===== src/rtl/exec_unit_mc.sv =====
// Execution unit: single-cycle ALU/branch ops plus an iterative shift-add multiplier.
// All write-back and redirect outputs are registered one-cycle pulses.
module exec_unit_mc #(
  parameter int DATA_W      = 16,
  parameter int ADDR_W      = 3,
  parameter int NOWRITE_REG = 7
) (
  input  logic              clk,
  input  logic              rst,
  input  logic              in_valid,
  output logic              in_ready,
  input  logic [3:0]        in_op,
  input  logic [DATA_W-1:0] in_arg0,
  input  logic [DATA_W-1:0] in_arg1,
  input  logic [DATA_W-1:0] in_pc,
  input  logic [ADDR_W-1:0] in_dest,
  input  logic              in_flush,
  output logic              wb_valid,
  output logic [ADDR_W-1:0] wb_dest,
  output logic [DATA_W-1:0] wb_value,
  output logic              br_valid,
  output logic [DATA_W-1:0] br_target,
  output logic              busy
);
  localparam int SW = $clog2(DATA_W);
  localparam int CW = SW + 1;

  typedef enum logic {IDLE, MUL_RUN} state_t;

  state_t            state;
  logic [CW-1:0]     cnt;
  logic [DATA_W-1:0] acc, mcand, mplier;
  logic [ADDR_W-1:0] mdest;
  logic              accept;
  logic [SW-1:0]     sh;
  logic [DATA_W-1:0] sum, step_acc;

  assign in_ready = (state == IDLE) && !rst;
  assign busy     = (state == MUL_RUN);
  assign accept   = in_valid && in_ready && !in_flush;
  assign sh       = in_arg1[SW-1:0];
  assign sum      = in_arg0 + in_arg1;
  assign step_acc = mplier[0] ? acc + mcand : acc;

  // An out-of-range NOWRITE_REG never matches, which disables suppression.
  function automatic logic is_nw(input logic [ADDR_W-1:0] d);
    return 32'(d) == 32'(NOWRITE_REG);
  endfunction

  always_ff @(posedge clk) begin
    if (rst) begin
      state     <= IDLE;
      cnt       <= '0;
      acc       <= '0;
      mcand     <= '0;
      mplier    <= '0;
      mdest     <= '0;
      wb_valid  <= 1'b0;
      br_valid  <= 1'b0;
      wb_dest   <= '0;
      wb_value  <= '0;
      br_target <= '0;
    end else begin
      wb_valid <= 1'b0;
      br_valid <= 1'b0;
      if (in_flush) begin
        // Flush beats a multiply finishing on the same edge.
        state <= IDLE;
        cnt   <= '0;
      end else if (state == MUL_RUN) begin
        acc    <= step_acc;
        mcand  <= mcand << 1;
        mplier <= mplier >> 1;
        cnt    <= cnt + 1'b1;
        if (cnt == CW'(DATA_W - 1)) begin
          state    <= IDLE;
          cnt      <= '0;
          wb_valid <= !is_nw(mdest);
          wb_dest  <= mdest;
          wb_value <= step_acc;
        end
      end else if (accept) begin
        case (in_op)
          4'd0: begin
            wb_valid <= !is_nw(in_dest);
            wb_dest  <= in_dest;
            wb_value <= sum;
          end
          4'd1: begin
            wb_valid <= !is_nw(in_dest);
            wb_dest  <= in_dest;
            wb_value <= DATA_W'(in_arg0 < in_arg1);
          end
          4'd3: begin
            wb_valid <= !is_nw(in_dest);
            wb_dest  <= in_dest;
            wb_value <= in_arg0 << sh;
          end
          4'd7: begin
            wb_valid <= !is_nw(in_dest);
            wb_dest  <= in_dest;
            wb_value <= DATA_W'($signed(in_arg0) >>> sh);
          end
          4'd4: begin
            wb_valid  <= !is_nw(in_dest);
            wb_dest   <= in_dest;
            wb_value  <= in_pc;
            br_valid  <= 1'b1;
            br_target <= sum;
          end
          4'd5: begin
            br_valid  <= 1'b1;
            br_target <= sum;
          end
          4'd6: begin
            state  <= MUL_RUN;
            cnt    <= '0;
            acc    <= '0;
            mcand  <= in_arg0;
            mplier <= in_arg1;
            mdest  <= in_dest;
          end
          default: ;
        endcase
      end
    end
  end
endmodule


===== config.mk =====
export PLATFORM = asap7
export DESIGN_NAME = exec_unit_mc
export DESIGN_NICKNAME = d
export VERILOG_FILES = /design/src/rtl/exec_unit_mc.sv
export SDC_FILE = /design/constraint.sdc
export NUM_CORES = 1
export LEC_CHECK = 0
export BUFFER_PORTS_ARGS = -buffer_cell BUFx2_ASAP7_75t_R
export CORE_MARGIN = 2
export CORE_UTILIZATION = 61
export CORNER = BC
export DETAILED_ROUTE_END_ITERATION = 7
export PLACE_DENSITY = 0.84
export SYNTH_ARGS = -nofsm -noshare
export SYNTH_HDL_FRONTEND = slang
export SYNTH_SLANG_ARGS = --single-unit

===== constraint.sdc =====
# times in ps, capacitances in fF
create_clock -name clk -period 300 [get_ports clk]
set_clock_uncertainty 10 [all_clocks]
set_input_delay 15 -clock clk [delete_from_list [all_inputs] [get_ports clk]]
set_output_delay 15 -clock clk [all_outputs]
set_load 2 [all_outputs]

===== asap7_excerpts/config.mk =====
# Excerpt of asap7/config.mk
# The design's config.mk overrides what is set with ?=.
export DONT_USE_CELLS          = *x1p*_ASAP7* *xp*_ASAP7*
export DONT_USE_CELLS          += SDF* ICG*
export IO_PLACER_H             ?= M4
export IO_PLACER_V             ?= M5
export MIN_ROUTING_LAYER       ?= M2
export MIN_CLK_ROUTING_LAYER   ?= M4
export MAX_ROUTING_LAYER       ?= M7

===== asap7_excerpts/tech.lef =====
# Excerpt of asap7/lef/asap7_tech_1x_201209.lef
LAYER M2
  TYPE ROUTING ;
  DIRECTION HORIZONTAL ;
  WIDTH 0.018 ;
  PITCH 0.045 0.036 ;
END M2
LAYER M3
  TYPE ROUTING ;
  DIRECTION VERTICAL ;
  PITCH 0.036 ;
  WIDTH 0.018 ;
END M3
LAYER M4
  TYPE ROUTING ;
  DIRECTION HORIZONTAL ;
  PITCH 0.048 ;
  WIDTH 0.024 ;
END M4
LAYER M5
  TYPE ROUTING ;
  DIRECTION VERTICAL ;
  PITCH 0.048 ;
  WIDTH 0.024 ;
END M5
LAYER M6
  TYPE ROUTING ;
  DIRECTION HORIZONTAL ;
  PITCH 0.064 ;
  WIDTH 0.032 ;
END M6
LAYER M7
  TYPE ROUTING ;
  DIRECTION VERTICAL ;
  PITCH 0.064 ;
  WIDTH 0.032 ;
  TYPE ROUTING ;
  DIRECTION VERTICAL ;
END M7
# Excerpt of asap7/lef/asap7sc7p5t_28_R_1x_220121a.lef
SITE asap7sc7p5t
  CLASS CORE ;
  SIZE 0.054 BY 0.270 ;
END asap7sc7p5t

===== asap7_excerpts/setRC.tcl =====
# Excerpt of asap7/setRC.tcl
# kohm/um and fF/um, for estimates until the routed wires are extracted.
set_layer_rc -layer M2 -resistance 4.62311E-02 -capacitance 1.84542E-01
set_layer_rc -layer M3 -resistance 3.63251E-02 -capacitance 1.53955E-01
set_layer_rc -layer M4 -resistance 2.03083E-02 -capacitance 1.89434E-01
set_layer_rc -layer M5 -resistance 1.93005E-02 -capacitance 1.71593E-01
set_layer_rc -layer M6 -resistance 1.18619E-02 -capacitance 1.76146E-01
set_layer_rc -layer M7 -resistance 1.25311E-02 -capacitance 1.47030E-01
set_wire_rc -signal -resistance 3.23151E-02 -capacitance 1.73323E-01
set_wire_rc -clock -resistance 5.13971E-02 -capacitance 1.44549E-01

===== asap7_excerpts/cells.lib =====
/* An excerpt, not the whole library; the values are those that the flow read. Cells: for some kinds
   of gate, the type with the most instances after synthesis (run 1). Some cells of the worst setup
   path after synthesis (run 1) are included. Some of that path's arcs have their delay table, with
   only the index points near the path's slews and loads. Where several tables fit an arc's edges,
   the slowest sets its delay; tables that set no delay on this path are left out. All files have
   the units and conditions of the first. Other cells, attributes and tables are omitted. */
/* asap7/lib/NLDM/asap7sc7p5t_AO_RVT_FF_nldm_211120.lib.gz */
library (asap7sc7p5t_AO_RVT_FF_nldm_211120) {
  delay_model : table_lookup;
  capacitive_load_unit (1,ff);
  leakage_power_unit : "1pW";
  time_unit : "1ps";
  voltage_unit : "1V";
  nom_temperature : 0;
  nom_voltage : 0.77;
  operating_conditions (PVT_0P77V_0C) {
    process : 1;
    temperature : 0;
    voltage : 0.77;
  }
  lu_table_template (delay_template_7x7_x1) {
    variable_1 : input_net_transition;
    variable_2 : total_output_net_capacitance;
  }
  cell (AO32x1_ASAP7_75t_R) {
    area : 0.11664;
    pin (Y) {
      direction : output;
      function : "(A1 * A2 * A3) + (B1 * B2)";
      timing () {
        related_pin : "A2";
        timing_sense : positive_unate;
        timing_type : combinational;
        when : "(A1 * A3 * B1 * !B2)";
        cell_fall (delay_template_7x7_x1) {
          index_1 ("5, 10");
          index_2 ("0.72, 1.44");
          values ( \
            "20.2424, 22.6815", \
            "21.3967, 23.839" \
          );
        }
      }
    }
    pin (A1) {
      direction : input;
      capacitance : 0.555933;
      rise_capacitance : 0.551033;
      fall_capacitance : 0.555933;
    }
    pin (A2) {
      direction : input;
      capacitance : 0.469737;
      rise_capacitance : 0.469737;
      fall_capacitance : 0.466388;
    }
    pin (A3) {
      direction : input;
      capacitance : 0.517448;
      rise_capacitance : 0.517448;
      fall_capacitance : 0.513832;
    }
    pin (B1) {
      direction : input;
      capacitance : 0.485909;
      rise_capacitance : 0.485159;
      fall_capacitance : 0.485909;
    }
    pin (B2) {
      direction : input;
      capacitance : 0.443089;
      rise_capacitance : 0.443089;
      fall_capacitance : 0.437955;
    }
  }
}
/* asap7/lib/NLDM/asap7sc7p5t_INVBUF_RVT_FF_nldm_220122.lib.gz */
library (asap7sc7p5t_INVBUF_RVT_FF_nldm_211120) {
  cell (BUFx2_ASAP7_75t_R) {
    area : 0.0729;
    leakage_power () {
      value : 86.9786;
    }
    pin (Y) {
      direction : output;
      function : "A";
    }
    pin (A) {
      direction : input;
      capacitance : 0.577042;
      rise_capacitance : 0.577042;
      fall_capacitance : 0.576706;
    }
  }
  cell (INVx1_ASAP7_75t_R) {
    area : 0.04374;
    leakage_power () {
      value : 32.6162;
    }
    pin (Y) {
      direction : output;
      function : "!A";
    }
    pin (A) {
      direction : input;
      capacitance : 0.683716;
      rise_capacitance : 0.683678;
      fall_capacitance : 0.683716;
    }
  }
}
/* asap7/lib/NLDM/asap7sc7p5t_OA_RVT_FF_nldm_211120.lib.gz */
library (asap7sc7p5t_OA_RVT_FF_nldm_211120) {
  cell (OA211x2_ASAP7_75t_R) {
    area : 0.11664;
    leakage_power () {
      value : 109.87;
    }
    pin (Y) {
      direction : output;
      function : "(A1 * B * C) + (A2 * B * C)";
    }
    pin (A1) {
      direction : input;
      capacitance : 0.541166;
      rise_capacitance : 0.536639;
      fall_capacitance : 0.541166;
    }
    pin (A2) {
      direction : input;
      capacitance : 0.570419;
      rise_capacitance : 0.570067;
      fall_capacitance : 0.570419;
    }
    pin (B) {
      direction : input;
      capacitance : 0.437017;
      rise_capacitance : 0.437017;
      fall_capacitance : 0.430291;
    }
    pin (C) {
      direction : input;
      capacitance : 0.447261;
      rise_capacitance : 0.447261;
      fall_capacitance : 0.439142;
    }
  }
}
/* asap7/lib/NLDM/asap7sc7p5t_SIMPLE_RVT_FF_nldm_211120.lib.gz */
library (asap7sc7p5t_SIMPLE_RVT_FF_nldm_250407) {
  lu_table_template (delay_template_7x7) {
    variable_1 : input_net_transition;
    variable_2 : total_output_net_capacitance;
  }
  cell (FAx1_ASAP7_75t_R) {
    area : 0.20412;
    pin (CON) {
      direction : output;
      function : "(!A * !B) + (!A * !CI) + (!B * !CI)";
      timing () {
        related_pin : "CI";
        timing_sense : negative_unate;
        timing_type : combinational;
        when : "(A * !B)";
        cell_fall (delay_template_7x7) {
          index_1 ("10, 20");
          index_2 ("0.72, 1.44, 2.88");
          values ( \
            "12.4386, 15.5025, 21.48", \
            "15.3452, 18.5059, 24.4997" \
          );
        }
      }
    }
    pin (SN) {
      direction : output;
      function : "(A * B * !CI) + (A * !B * CI) + (!A * B * CI) + (!A * !B * !CI)";
    }
    pin (A) {
      direction : input;
      capacitance : 2.04328;
      rise_capacitance : 2.04328;
      fall_capacitance : 2.0414;
    }
    pin (B) {
      direction : input;
      capacitance : 2.24198;
      rise_capacitance : 2.23871;
      fall_capacitance : 2.24198;
    }
    pin (CI) {
      direction : input;
      capacitance : 1.65129;
      rise_capacitance : 1.64904;
      fall_capacitance : 1.65129;
    }
  }
  cell (NAND2x1_ASAP7_75t_R) {
    area : 0.08748;
    cell_leakage_power : 73.0228;
    leakage_power () {
      value : 73.0228;
    }
    pin (Y) {
      direction : output;
      function : "(!A) + (!B)";
      timing () {
        related_pin : "A";
        timing_sense : negative_unate;
        timing_type : combinational;
        cell_rise (delay_template_7x7) {
          index_1 ("5, 10, 20");
          index_2 ("1.44, 2.88, 5.76");
          values ( \
            "9.7572, 13.6493, 21.2951", \
            "11.4082, 15.3268, 23.0008", \
            "14.6909, 18.764, 26.4519" \
          );
        }
      }
    }
    pin (A) {
      direction : input;
      capacitance : 1.07898;
      rise_capacitance : 1.07898;
      fall_capacitance : 1.04531;
    }
    pin (B) {
      direction : input;
      capacitance : 1.08055;
      rise_capacitance : 1.07894;
      fall_capacitance : 1.08055;
    }
  }
}
/* asap7/lib/NLDM/asap7sc7p5t_SEQ_RVT_FF_nldm_220123.lib */
library (asap7sc7p5t_SEQ_RVT_FF_nldm_220123) {
  lu_table_template (delay_template_7x7) {
    variable_1 : input_net_transition;
    variable_2 : total_output_net_capacitance;
  }
  cell (DFFHQNx1_ASAP7_75t_R) {
    area : 0.2916;
    leakage_power () {
      value : 150.698;
    }
    pin (QN) {
      direction : output;
      function : "IQN";
      timing () {
        related_pin : "CLK";
        timing_sense : non_unate;
        timing_type : rising_edge;
        cell_fall (delay_template_7x7) {
          index_1 ("5, 10");
          index_2 ("2.88, 5.76, 11.52");
          values ( \
            "41.5655, 50.4255, 65.2031", \
            "43.095, 51.954, 66.7169" \
          );
        }
      }
    }
    pin (CLK) {
      direction : input;
      capacitance : 0.52201;
      rise_capacitance : 0.517449;
      fall_capacitance : 0.52201;
    }
    pin (D) {
      direction : input;
      capacitance : 0.62135;
      rise_capacitance : 0.62135;
      fall_capacitance : 0.619256;
    }
    ff (IQN,IQNN) {
      clocked_on : "CLK";
      next_state : "!D";
    }
  }
}

# Use of the excerpt's cells after synthesis (run 1)
# synth_cell_usage
cell_type	n	total_area_um2
OA211x2	125	14.580
INVx1	102	4.461
DFFHQNx1	94	27.410
BUFx2	70	5.103
NAND2x1	65	5.686
AO32x1	11	1.283
FAx1	2	0.408
other types (40)	588	68.322
total	1057	127.254

# Slew, load and delay along the worst setup path after synthesis (run 1)
# Ideal clock, no wire load.
# synth_launch
kind	flip-flop to flip-flop
launch_clock_arrival_ps	0.0
# synth_path_arcs
cell_type	pins	edges	input_slew_ps	fanout	load_fF	cell_delay_ps
DFFHQNx1	CLK to QN	rise to fall	0.0	5	5.15	47.0
NOR2x1	B to Y	fall to rise	35.3	1	1.65	15.2
FAx1	CI to CON	rise to fall	19.7	2	2.00	20.7
MAJx2	C to Y	fall to fall	30.1	1	1.08	24.6
MAJx2	C to Y	fall to fall	7.9	3	2.51	22.2
OA22x2	B2 to Y	fall to fall	12.1	4	3.10	23.7
AO21x1	A1 to Y	fall to fall	12.8	2	2.03	20.3
AO21x1	A1 to Y	fall to fall	13.4	2	1.65	19.4
NAND2x1	A to Y	fall to rise	11.6	2	1.66	12.5
XNOR2x2	B to Y	rise to fall	15.8	1	0.47	25.1
AO32x1	A2 to Y	fall to fall	6.2	1	0.62	20.2
# synth_path_end
t_arrival_ps	251.0
t_required_ps	280.8
slack_ps	29.9

==> impl_metrics.ini, run 1 <==
[run_status]
status = completed

[drt]
drc_errors = 0
postRouteAntennaNets = 0
drt_iter0_drc = 355
vias_per_cell = 8.40
wl_m2_mm = 1.11
routed_wl_mm = 3.14
wl_per_cell_um = 2.55
vias = 10300
dr_wl_m3_mm = 1.53
firstDrtPassIters = 4
dr_wl_m4_um = 403

[cts]
cts_buffers = 9
cts_tree = done
cts_resized = 0
cts_num_sinks = 94
clkLatencyLatePin_ps = 51
cts_hold_buf = 32
cts_max_path_buffers = 2
postCtsSetupBuffers = 0
path_clk_slew_ps = 22
root_buffer = BUFx4
htree_levels = 3

[pwr]
p_int_mw = 0.810
swShare_pct = 30.7
irDropWorstVdd_uv = 3030
leakagePower_nw = 91.9
clkPwrFrac_pct = 30.4
p_sw_mw = 0.360
p_comb_share_pct = 28.7
cellPowerDensity_nw_per_um2 = 8580
pwr-share-seq_pct = 40.9

[layout]
n_antenna_cell = 0
regArea_sq_um = 27.4
nets = 1184
layout_commonest_cell = BUFx2
drive_gt1_share_pct = 49.2
final_util_pct = 67.6
syn_to_final_growth_pct = 7.13
layout_common_cells = BUFx2 (129), OA211x2 (125), INVx1 (102)
fillerInstances = 1049
multi_input_area_sq_um = 86.6

[placed_design]
gp_congestion = 0.617
dp_hpwl_mm = 2.40
portBuffers = 97

[critical_path]
arrival_ps = 300
crit_path_frequent_cell = MAJx2
crit_chain = INVx1 > FAx1 > MAJx2 > MAJx2 > OA31x2 > XNOR2x1 > OR3x1 > AO21x1 > OA211x2 > AOI211x1
cp_max_fo = 3
crit_required_ps = 329
max_stage_delay_ps = 46
crit_type = flip-flop to flip-flop
cpMaxStageDelayCell = DFFHQNx1
rr_startpoint = acc[1]
critPathLaunchType = flip-flop
cp-end-kind = flip-flop
worstSetupStartpoint = acc[1]

[synthesis]
ys_warn_count = 1
synth.distinct_cells = 47
synthArstFlopShare_pct = 0
yosys_most_used_dff = DFFHQNx1
syn_nets = 1118
syn_inst = 1057
yosysSeqAreaShare_pct = 21.5
syn_area_sq_um = 127
ys_ff_latch = 94
syn-mean-instance-area_sq_um = 0.120

[global_route]
grt_overflow = 0
grt_max_degree = 65
grt_pass1_vias = 8933
grtUsageTotal_pct = 10.7
grt_first_pass_wirelength_mm = 4.76

[floorplan]
rows = 52
fp.coreArea_sq_um = 202
die_w_um = 18.4
start_util_pct = 63.1
dieArea_sq_um = 340
io_pins = 98
dieHeight_um = 18.4

[timing]
post-route-period-util_pct = 90.4
setup_tns_ps = 0
rsz0062_at_grt = false
timing.slew.headroom_pct = 47.7
fmax_mhz = 3690
period_needed_ps = 271
worst_pin_slew_ps = 167
drv_slew = 0
finalHoldViolCount = 0
setup_viol = 0

[hold_path]
hold_path.class = input pin to flip-flop
min_from = in_arg1[10]

[job]
maxCapViolations = 0
## worst paths after layout
check | endpoint | slack, ps | cells past startpoint
max | wb_value[6] | 29 | 10
min reg2reg | mplier[13] | 30 | 1
max reg2reg | wb_value[6] | 29 | 10
min | mplier[10] | 2 | 5
## flip-flops by register name, summed over array words and instances, names as in the netlist
register / flops
acc: 16
br_valid: 1
wb_value: 16
mdest: 3
wb_dest: 3
wb_valid: 1
cnt: 5
br_target: 16
mcand: 16
mplier: 16
busy: 1
## synth_stat cells, types with 11 or more instances
cell	n	area, sq um
AND4x1	12	1.22
OR4x1	14	1.43
MAJx2	28	3.67
AO32x1	11	1.28
INVx1	102	4.46
BUFx3	23	2.01
OA211x2	125	14.6
AO21x1	54	4.72
OA21x2	52	5.31
AND2x2	34	2.97
AOI211x1	51	8.92
DFFHQNx1	94	27.4
AOI21x1	21	2.45
OR2x2	62	5.42
NOR2x1	29	2.54
OR3x1	39	3.41
XOR2x2	23	3.69
AND3x1	28	2.45
BUFx2	70	5.10
OAI21x1	18	2.10
NAND2x1	65	5.69
XNOR2x2	30	4.81
## kinds of logic (layout without fill, tap and decap cells)
group	after synthesis	count (layout)	share of synthesized area (%)
AO/OA/AOI/OAI	370	370	36.0
buffers and inverters	207	277	10.4
AND/OR/NAND/NOR	296	296	21.2
flip-flops	94	94	21.5
XOR/XNOR	60	60	7.64
adder cells (fa/ha/maj)	30	30	3.21
## through the flow
step	setup slack, ps	instances	power [mW]	cell area [sq um]	hold slack, ps
2_1_floorplan	29.9	1057	0.769	127	16.1
3_3_place_gp	29.1	1184	0.818	132	29.6
3_5_place_dp	25.6	1184	0.820	132	29.5
4_1_cts	28.5	1231	1.16	136	0.184
5_1_grt	20.1	1231	1.19	136	1.65
6_report	28.8	1231	1.17	136	1.74
## worst max-delay path: cells and delay by family (launching register included)
family / cells / cell delay, ps
xor gates and xnor gates: 1 / 17
DFF: 1 / 46
buffers and inverters: 1 / 19
adders and majority gates: 3 / 69
AOI/OAI and AO/OA: 4 / 76
and+or+nand+nor: 1 / 22
## power by group through the flow
stage / sequential [mW] / clock, mW / combinational (mW)
2_1_floorplan: 0.497 / 0 / 0.273
5_1_grt: 0.478 / 0.368 / 0.345
6_report: 0.478 / 0.355 / 0.336
3_3_place_gp: 0.497 / 0 / 0.320
3_5_place_dp: 0.497 / 0 / 0.322
4_1_cts: 0.478 / 0.354 / 0.331
## metal layers
layer / GRT usage [%] / part of all wire [%] / up-vias
M6: 0 / 0 / 0
M3: 21.6 / 49 / 766
M7: 0 / 0 / -
M4: 2.88 / 13 / 84
M5: 2.61 / 3.1 / 0
M1: - / - / 3877
M2: 24.9 / 35 / 5611
## cell type report
class                   instances  area share [%]
inverters                     104            3.37
flip-flops and latches         94            20.1
clock inverters                 4           0.449
well taps                     104            2.22
multi-input cells             756            63.6
clock buffers                  11            1.32
repair buffers                158            8.97
Power figures use the tool's default switching activity.
==> inputs of run 2 (changes only) <==
--- a/config.mk
+++ b/config.mk
@@ -5,12 +5,13 @@
 export SDC_FILE = /design/constraint.sdc
 export NUM_CORES = 1
 export LEC_CHECK = 0
+export ABC_AREA = 1
 export BUFFER_PORTS_ARGS = -buffer_cell BUFx2_ASAP7_75t_R
 export CORE_MARGIN = 2
 export CORE_UTILIZATION = 61
 export CORNER = BC
 export DETAILED_ROUTE_END_ITERATION = 7
-export PLACE_DENSITY = 0.84
+export PLACE_DENSITY = 0.83
 export SYNTH_ARGS = -nofsm -noshare
 export SYNTH_HDL_FRONTEND = slang
 export SYNTH_SLANG_ARGS = --single-unit
==> impl_metrics.ini, run 2 <==
[run_status]
status = completed

[critical_path]
cp-end-kind = flip-flop
critPathLaunchType = flip-flop
ff2ff_setup_slack_ps = 37
worst-path-stages = 7
cpMaxStageDelayCell = DFFHQNx2
rr_startpoint = busy
cp_max_fo = 47
reg2reg_to = mcand[8]
crit_type = flip-flop to flip-flop
arrival_ps = 291
worst-path-buf-inv = 1
crit_path_end = mcand[8]
max_stage_delay_ps = 52
crit_path_frequent_cell = NOR2x2
rr_worst_depth = 7
worstSetupStartpoint = busy
cp_top_family = simple AND/OR/NAND/NOR gates
crit_chain = AND3x4 > AND4x2 > NOR2x2 > NOR2x2 > BUFx3 > OA211x2 > AOI211x1
crit_required_ps = 328

[timing]
drv_slew = 0
setup_tns_ps = 0
rsz0062_at_grt = false
fmax_mhz = 3800
setup_viol = 0
period_needed_ps = 263
finalHoldViolCount = 0
post-route-period-util_pct = 87.7
layout_setup_ws_ps = 36.9
worst_pin_slew_ps = 193
timing.slew.headroom_pct = 39.7

[synthesis]
yosys_most_used_dff = DFFHQNx1
yosys.area_share.simple_pct = 23.6
syn_area_sq_um = 135
ys_ff_latch = 94
synth_xor_area_share_pct = 5.95
syn_nets = 1262
ys_warn_count = 1
syn_inst = 1201
yosys.area.top_type_share_pct = 20.3
synth_compound_area_share_pct = 37.6
synthMostInstantiatedCell = INVx1
yosysSeqAreaShare_pct = 20.3
syn-mean-instance-area_sq_um = 0.113
synth_fa_ha_area_share_pct = 2.14
yosysTopAreaCell = DFFHQNx1
yosys-top-cells-area = DFFHQNx1 (20%), AOI21x1 (11%), NAND2x1 (9.8%), OAI21x1 (8.1%), AO21x1 (6.7%)
synthArstFlopShare_pct = 0
synth.distinct_cells = 38
ys_top_cells_by_count = INVx1 (156), NAND2x1 (152), AOI21x1 (124), AO21x1 (104)
synth_comb_area_leader = compound AO/OA/AOI/OAI gates

[layout]
layout_commonest_cell = BUFx2
nets = 1380
n_antenna_cell = 0
layout_common_cells = BUFx2 (162), INVx1 (156), NAND2x1 (152)
final_util_pct = 68.3
syn_to_final_growth_pct = 8.85
drive_gt1_share_pct = 32.5

[cts]
root_buffer = BUFx4
htree_levels = 3
cts_max_path_buffers = 2
cts_tree = done
cts_num_sinks = 94
cts_buffers = 9
path_clk_slew_ps = 23
clkLatencyLatePin_ps = 51

[drt]
drc_errors = 0
dr_wl_m4_um = 451
drt_iter0_drc = 314
vias = 10800
firstDrtPassIters = 4
wl_m2_mm = 1.20
wl_per_cell_um = 2.25
postRouteAntennaNets = 0
dr_wl_m3_mm = 1.49
vias_per_cell = 7.55
routed_wl_mm = 3.22

[job]
maxCapViolations = 0

[pwr]
leakagePower_nw = 93.9
cellPowerDensity_nw_per_um2 = 7910
irDropWorstVdd_uv = 3560
total_power_mw = 1.16

[floorplan]
start_util_pct = 62.7
io_pins = 98
dieArea_sq_um = 357
dieHeight_um = 18.9
rows = 54
fp.coreArea_sq_um = 216
die_w_um = 18.9

[global_route]
grt_pass1_vias = 9574
grt_max_degree = 82
grt_first_pass_wirelength_mm = 4.99
grtUsageTotal_pct = 10.6
grt_overflow = 0

[hold_path]
min_from = in_dest[0]
hold_path.class = input pin to flip-flop

[placed_design]
gp_congestion = 0.601
portBuffers = 97
dp_hpwl_mm = 2.53
pre_cts_ws_ps = 44.5
==> run 2: cell count changes after synthesis, moves of 54 or more <==
cell / previous run / this run
OAI21x1: 18 / 94
OR2x2: 62 / 6
INVx1: 102 / 156
OA211x2: 125 / 25
NAND2x1: 65 / 152
AOI21x1: 21 / 124
==> run 2: per-layer routing <==
layer | vias up | global-route usage, %
M5 | 4 | 2.02
M3 | 809 | 20.1
M2 | 5731 | 25.8
M4 | 66 | 3.57
M7 | - | 0
M1 | 4193 | -
M6 | 0 | 0
==> run 2: through the flow <==
stage | cell area (sq um) | instances | hold slack, ps
4_1_cts | 147 | 1431 | 0.175
2_1_floorplan | 135 | 1201 | 10.2
6_report | 147 | 1431 | 1.10
3_5_place_dp | 141 | 1351 | 25.6
5_1_grt | 147 | 1431 | 0.383
3_3_place_gp | 141 | 1351 | 25.4
==> run 2: layout make-up <==
cell class / count / area (sq um)
Multi-Input combinational cell: 872 / 93.8
Fill cell: 1157 / 68.5
Sequential cell: 94 / 27.4
Timing Repair Buffer: 182 / 13.9
Inverter: 160 / 7.06
Tap cell: 108 / 3.15
Clock buffer: 10 / 1.15
Clock inverter: 5 / 0.729
==> run 2: where the power goes <==
part,internal (mW),switching [mW]
sequential,0.475,0.00370
combinational,0.161,0.234
clock,0.109,0.181
total,0.745,0.419
==> run 2: how the worst min path moves through the flow <==
stage,end,slack [ps],cells after the start
3_5_place_dp,mdest[1],26,2
5_1_grt,mcand[11],0.4,5
4_1_cts,mplier[9],0.2,5
2_1_floorplan,mcand[0],10,1
6_report,wb_valid,1,5
3_3_place_gp,mdest[1],25,2
==> run 2: tightest hold or removal path, stage by stage <==
cell and delay [ps]:
BUFx2 10, BUFx2 13, AND3x1 18, OR3x1 13, AOI21x1 6
==> run 2: timing repair <==
item                                   CTS  global route
gates resized for setup                  0             0
setup buffers                            0             0
hold buffers                            65             0
endpoints found under the hold margin   47             0
==> run 2: kinds of logic after synthesis <==
kind of cell / after synthesis
AOI/OAI and AO/OA: 453
and+or+nand+nor: 348
buffers and inverters: 235
DFF: 94
xor gates and xnor gates: 50
adders and majority gates: 21
==> inputs of run 3 (changes only) <==
--- a/config.mk
+++ b/config.mk
@@ -11,7 +11,7 @@
 export CORE_UTILIZATION = 61
 export CORNER = BC
 export DETAILED_ROUTE_END_ITERATION = 7
-export PLACE_DENSITY = 0.83
+export PLACE_DENSITY = 0.85
 export SYNTH_ARGS = -nofsm -noshare
 export SYNTH_HDL_FRONTEND = slang
 export SYNTH_SLANG_ARGS = --single-unit
==> impl_metrics.ini, run 3 (same netlist as run 2, synthesis figures left out) <==
[pwr]
total_power_mw = 1.25
leakagePower_nw = 94.5
irDropWorstVdd_uv = 3670
cellPowerDensity_nw_per_um2 = 8410

[timing]
drv_slew = 0
period_needed_ps = 274
layout_setup_ws_ps = 25.7
finalHoldViolCount = 1
timing.slew.headroom_pct = 33.0
worst_pin_slew_ps = 214
setup_viol = 0
post-route-period-util_pct = 91.4
whs_ps = -0.00903
setup_tns_ps = 0
rsz0062_at_grt = false
fmax_mhz = 3650

[cts]
root_buffer = BUFx4
htree_levels = 3
cts_max_path_buffers = 2
cts_resized = 0
path_clk_slew_ps = 24
cts_buffers = 9
cts_tree = done
clkLatencyLatePin_ps = 52
cts_num_sinks = 94

[drt]
routed_wl_mm = 3.21
wl_m2_mm = 1.17
dr_wl_m3_mm = 1.54
dr_wl_m4_um = 421
firstDrtPassIters = 4
wl_per_cell_um = 2.23
postRouteAntennaNets = 0
routed.top_layer = M5
vias = 10800
drc_errors = 0
vias_per_cell = 7.50
drt_iter0_drc = 253

[global_route]
grt_first_pass_wirelength_mm = 4.94
grt_overflow = 0
grtUsageTotal_pct = 10.5
grt_pass1_vias = 9529
grt_max_degree = 83

[floorplan]
fp.coreArea_sq_um = 216
die_w_um = 18.9
io_pins = 98
rows = 54
dieArea_sq_um = 357
dieHeight_um = 18.9
start_util_pct = 62.7

[critical_path]
crit_required_ps = 328
cp-end-kind = flip-flop
crit_type = flip-flop to flip-flop
ff2ff_setup_slack_ps = 26
cp_max_fo = 47
arrival_ps = 303
critPathLaunchType = flip-flop

[layout]
nets = 1383
post-route-cell-area_sq_um = 148
n_antenna_cell = 0
layoutNonFillerInstCount = 1435
layout_common_cells = BUFx2 (167), INVx1 (156), NAND2x1 (152)
fillerInstances = 1144
layout_commonest_cell = BUFx2
drive_gt1_share_pct = 32.7
final_util_pct = 68.7
syn_to_final_growth_pct = 9.62

[placed_design]
postPlaceCellArea_sq_um = 140
gp_congestion = 0.611
dp.cells = 1350
pre_cts_ws_ps = 44.1
portBuffers = 97
dp_hpwl_mm = 2.53

[run_status]
status = finished with violations
violations = hold timing

[job]
maxCapViolations = 0

[hold_path]
hold_path.class = input pin to flip-flop
[run 3: cell type report]
class / count / area, sq um / share of cell area (%)
clock buffer: 12 / 1.87 / 1.26
clock inverter: 4 / 0.919 / 0.619
inverter: 160 / 7.06 / 4.76
sequential: 94 / 27.4 / 18.5
multi-input combinational: 872 / 93.8 / 63.3
timing repair buffer: 185 / 14.1 / 9.48
tap: 108 / 3.15 / 2.12
[run 3: path summary, 6_finish.rpt]
kind,cells after the start,to,startpoint
max,7,mcand[8],busy
min,5,mcand[11],in_arg0[11]
max reg2reg,7,mcand[8],busy
min reg2reg,1,cnt[3],cnt[3]
[run 3: metal layers]
layer | vias up | GRT usage, %
M1 | 4200 | -
M2 | 5757 | 25.0
M5 | 0 | 1.79
M7 | - | 0
M6 | 0 | 0
M4 | 70 | 3.14
M3 | 742 | 20.9
[run 3: worst max-delay path, stage by stage (launching register included)]
cell and delay (ps):
DFFHQNx2 50, AND3x4 24, AND4x2 20, NOR2x2 13, NOR2x2 10, BUFx3 30, OA211x2 57, AOI211x1 11
[run 3: power by group]
part	switching, mW	internal [mW]
Combinational	0.235	0.162
Sequential	0.00365	0.476
Clock	0.192	0.179
[run 3: repair_timing]
item,in CTS,in global routing
hold buffers,69,0
setup buffers,0,0
endpoints found under the hold margin,49,0
setup endpoints to repair,0,0
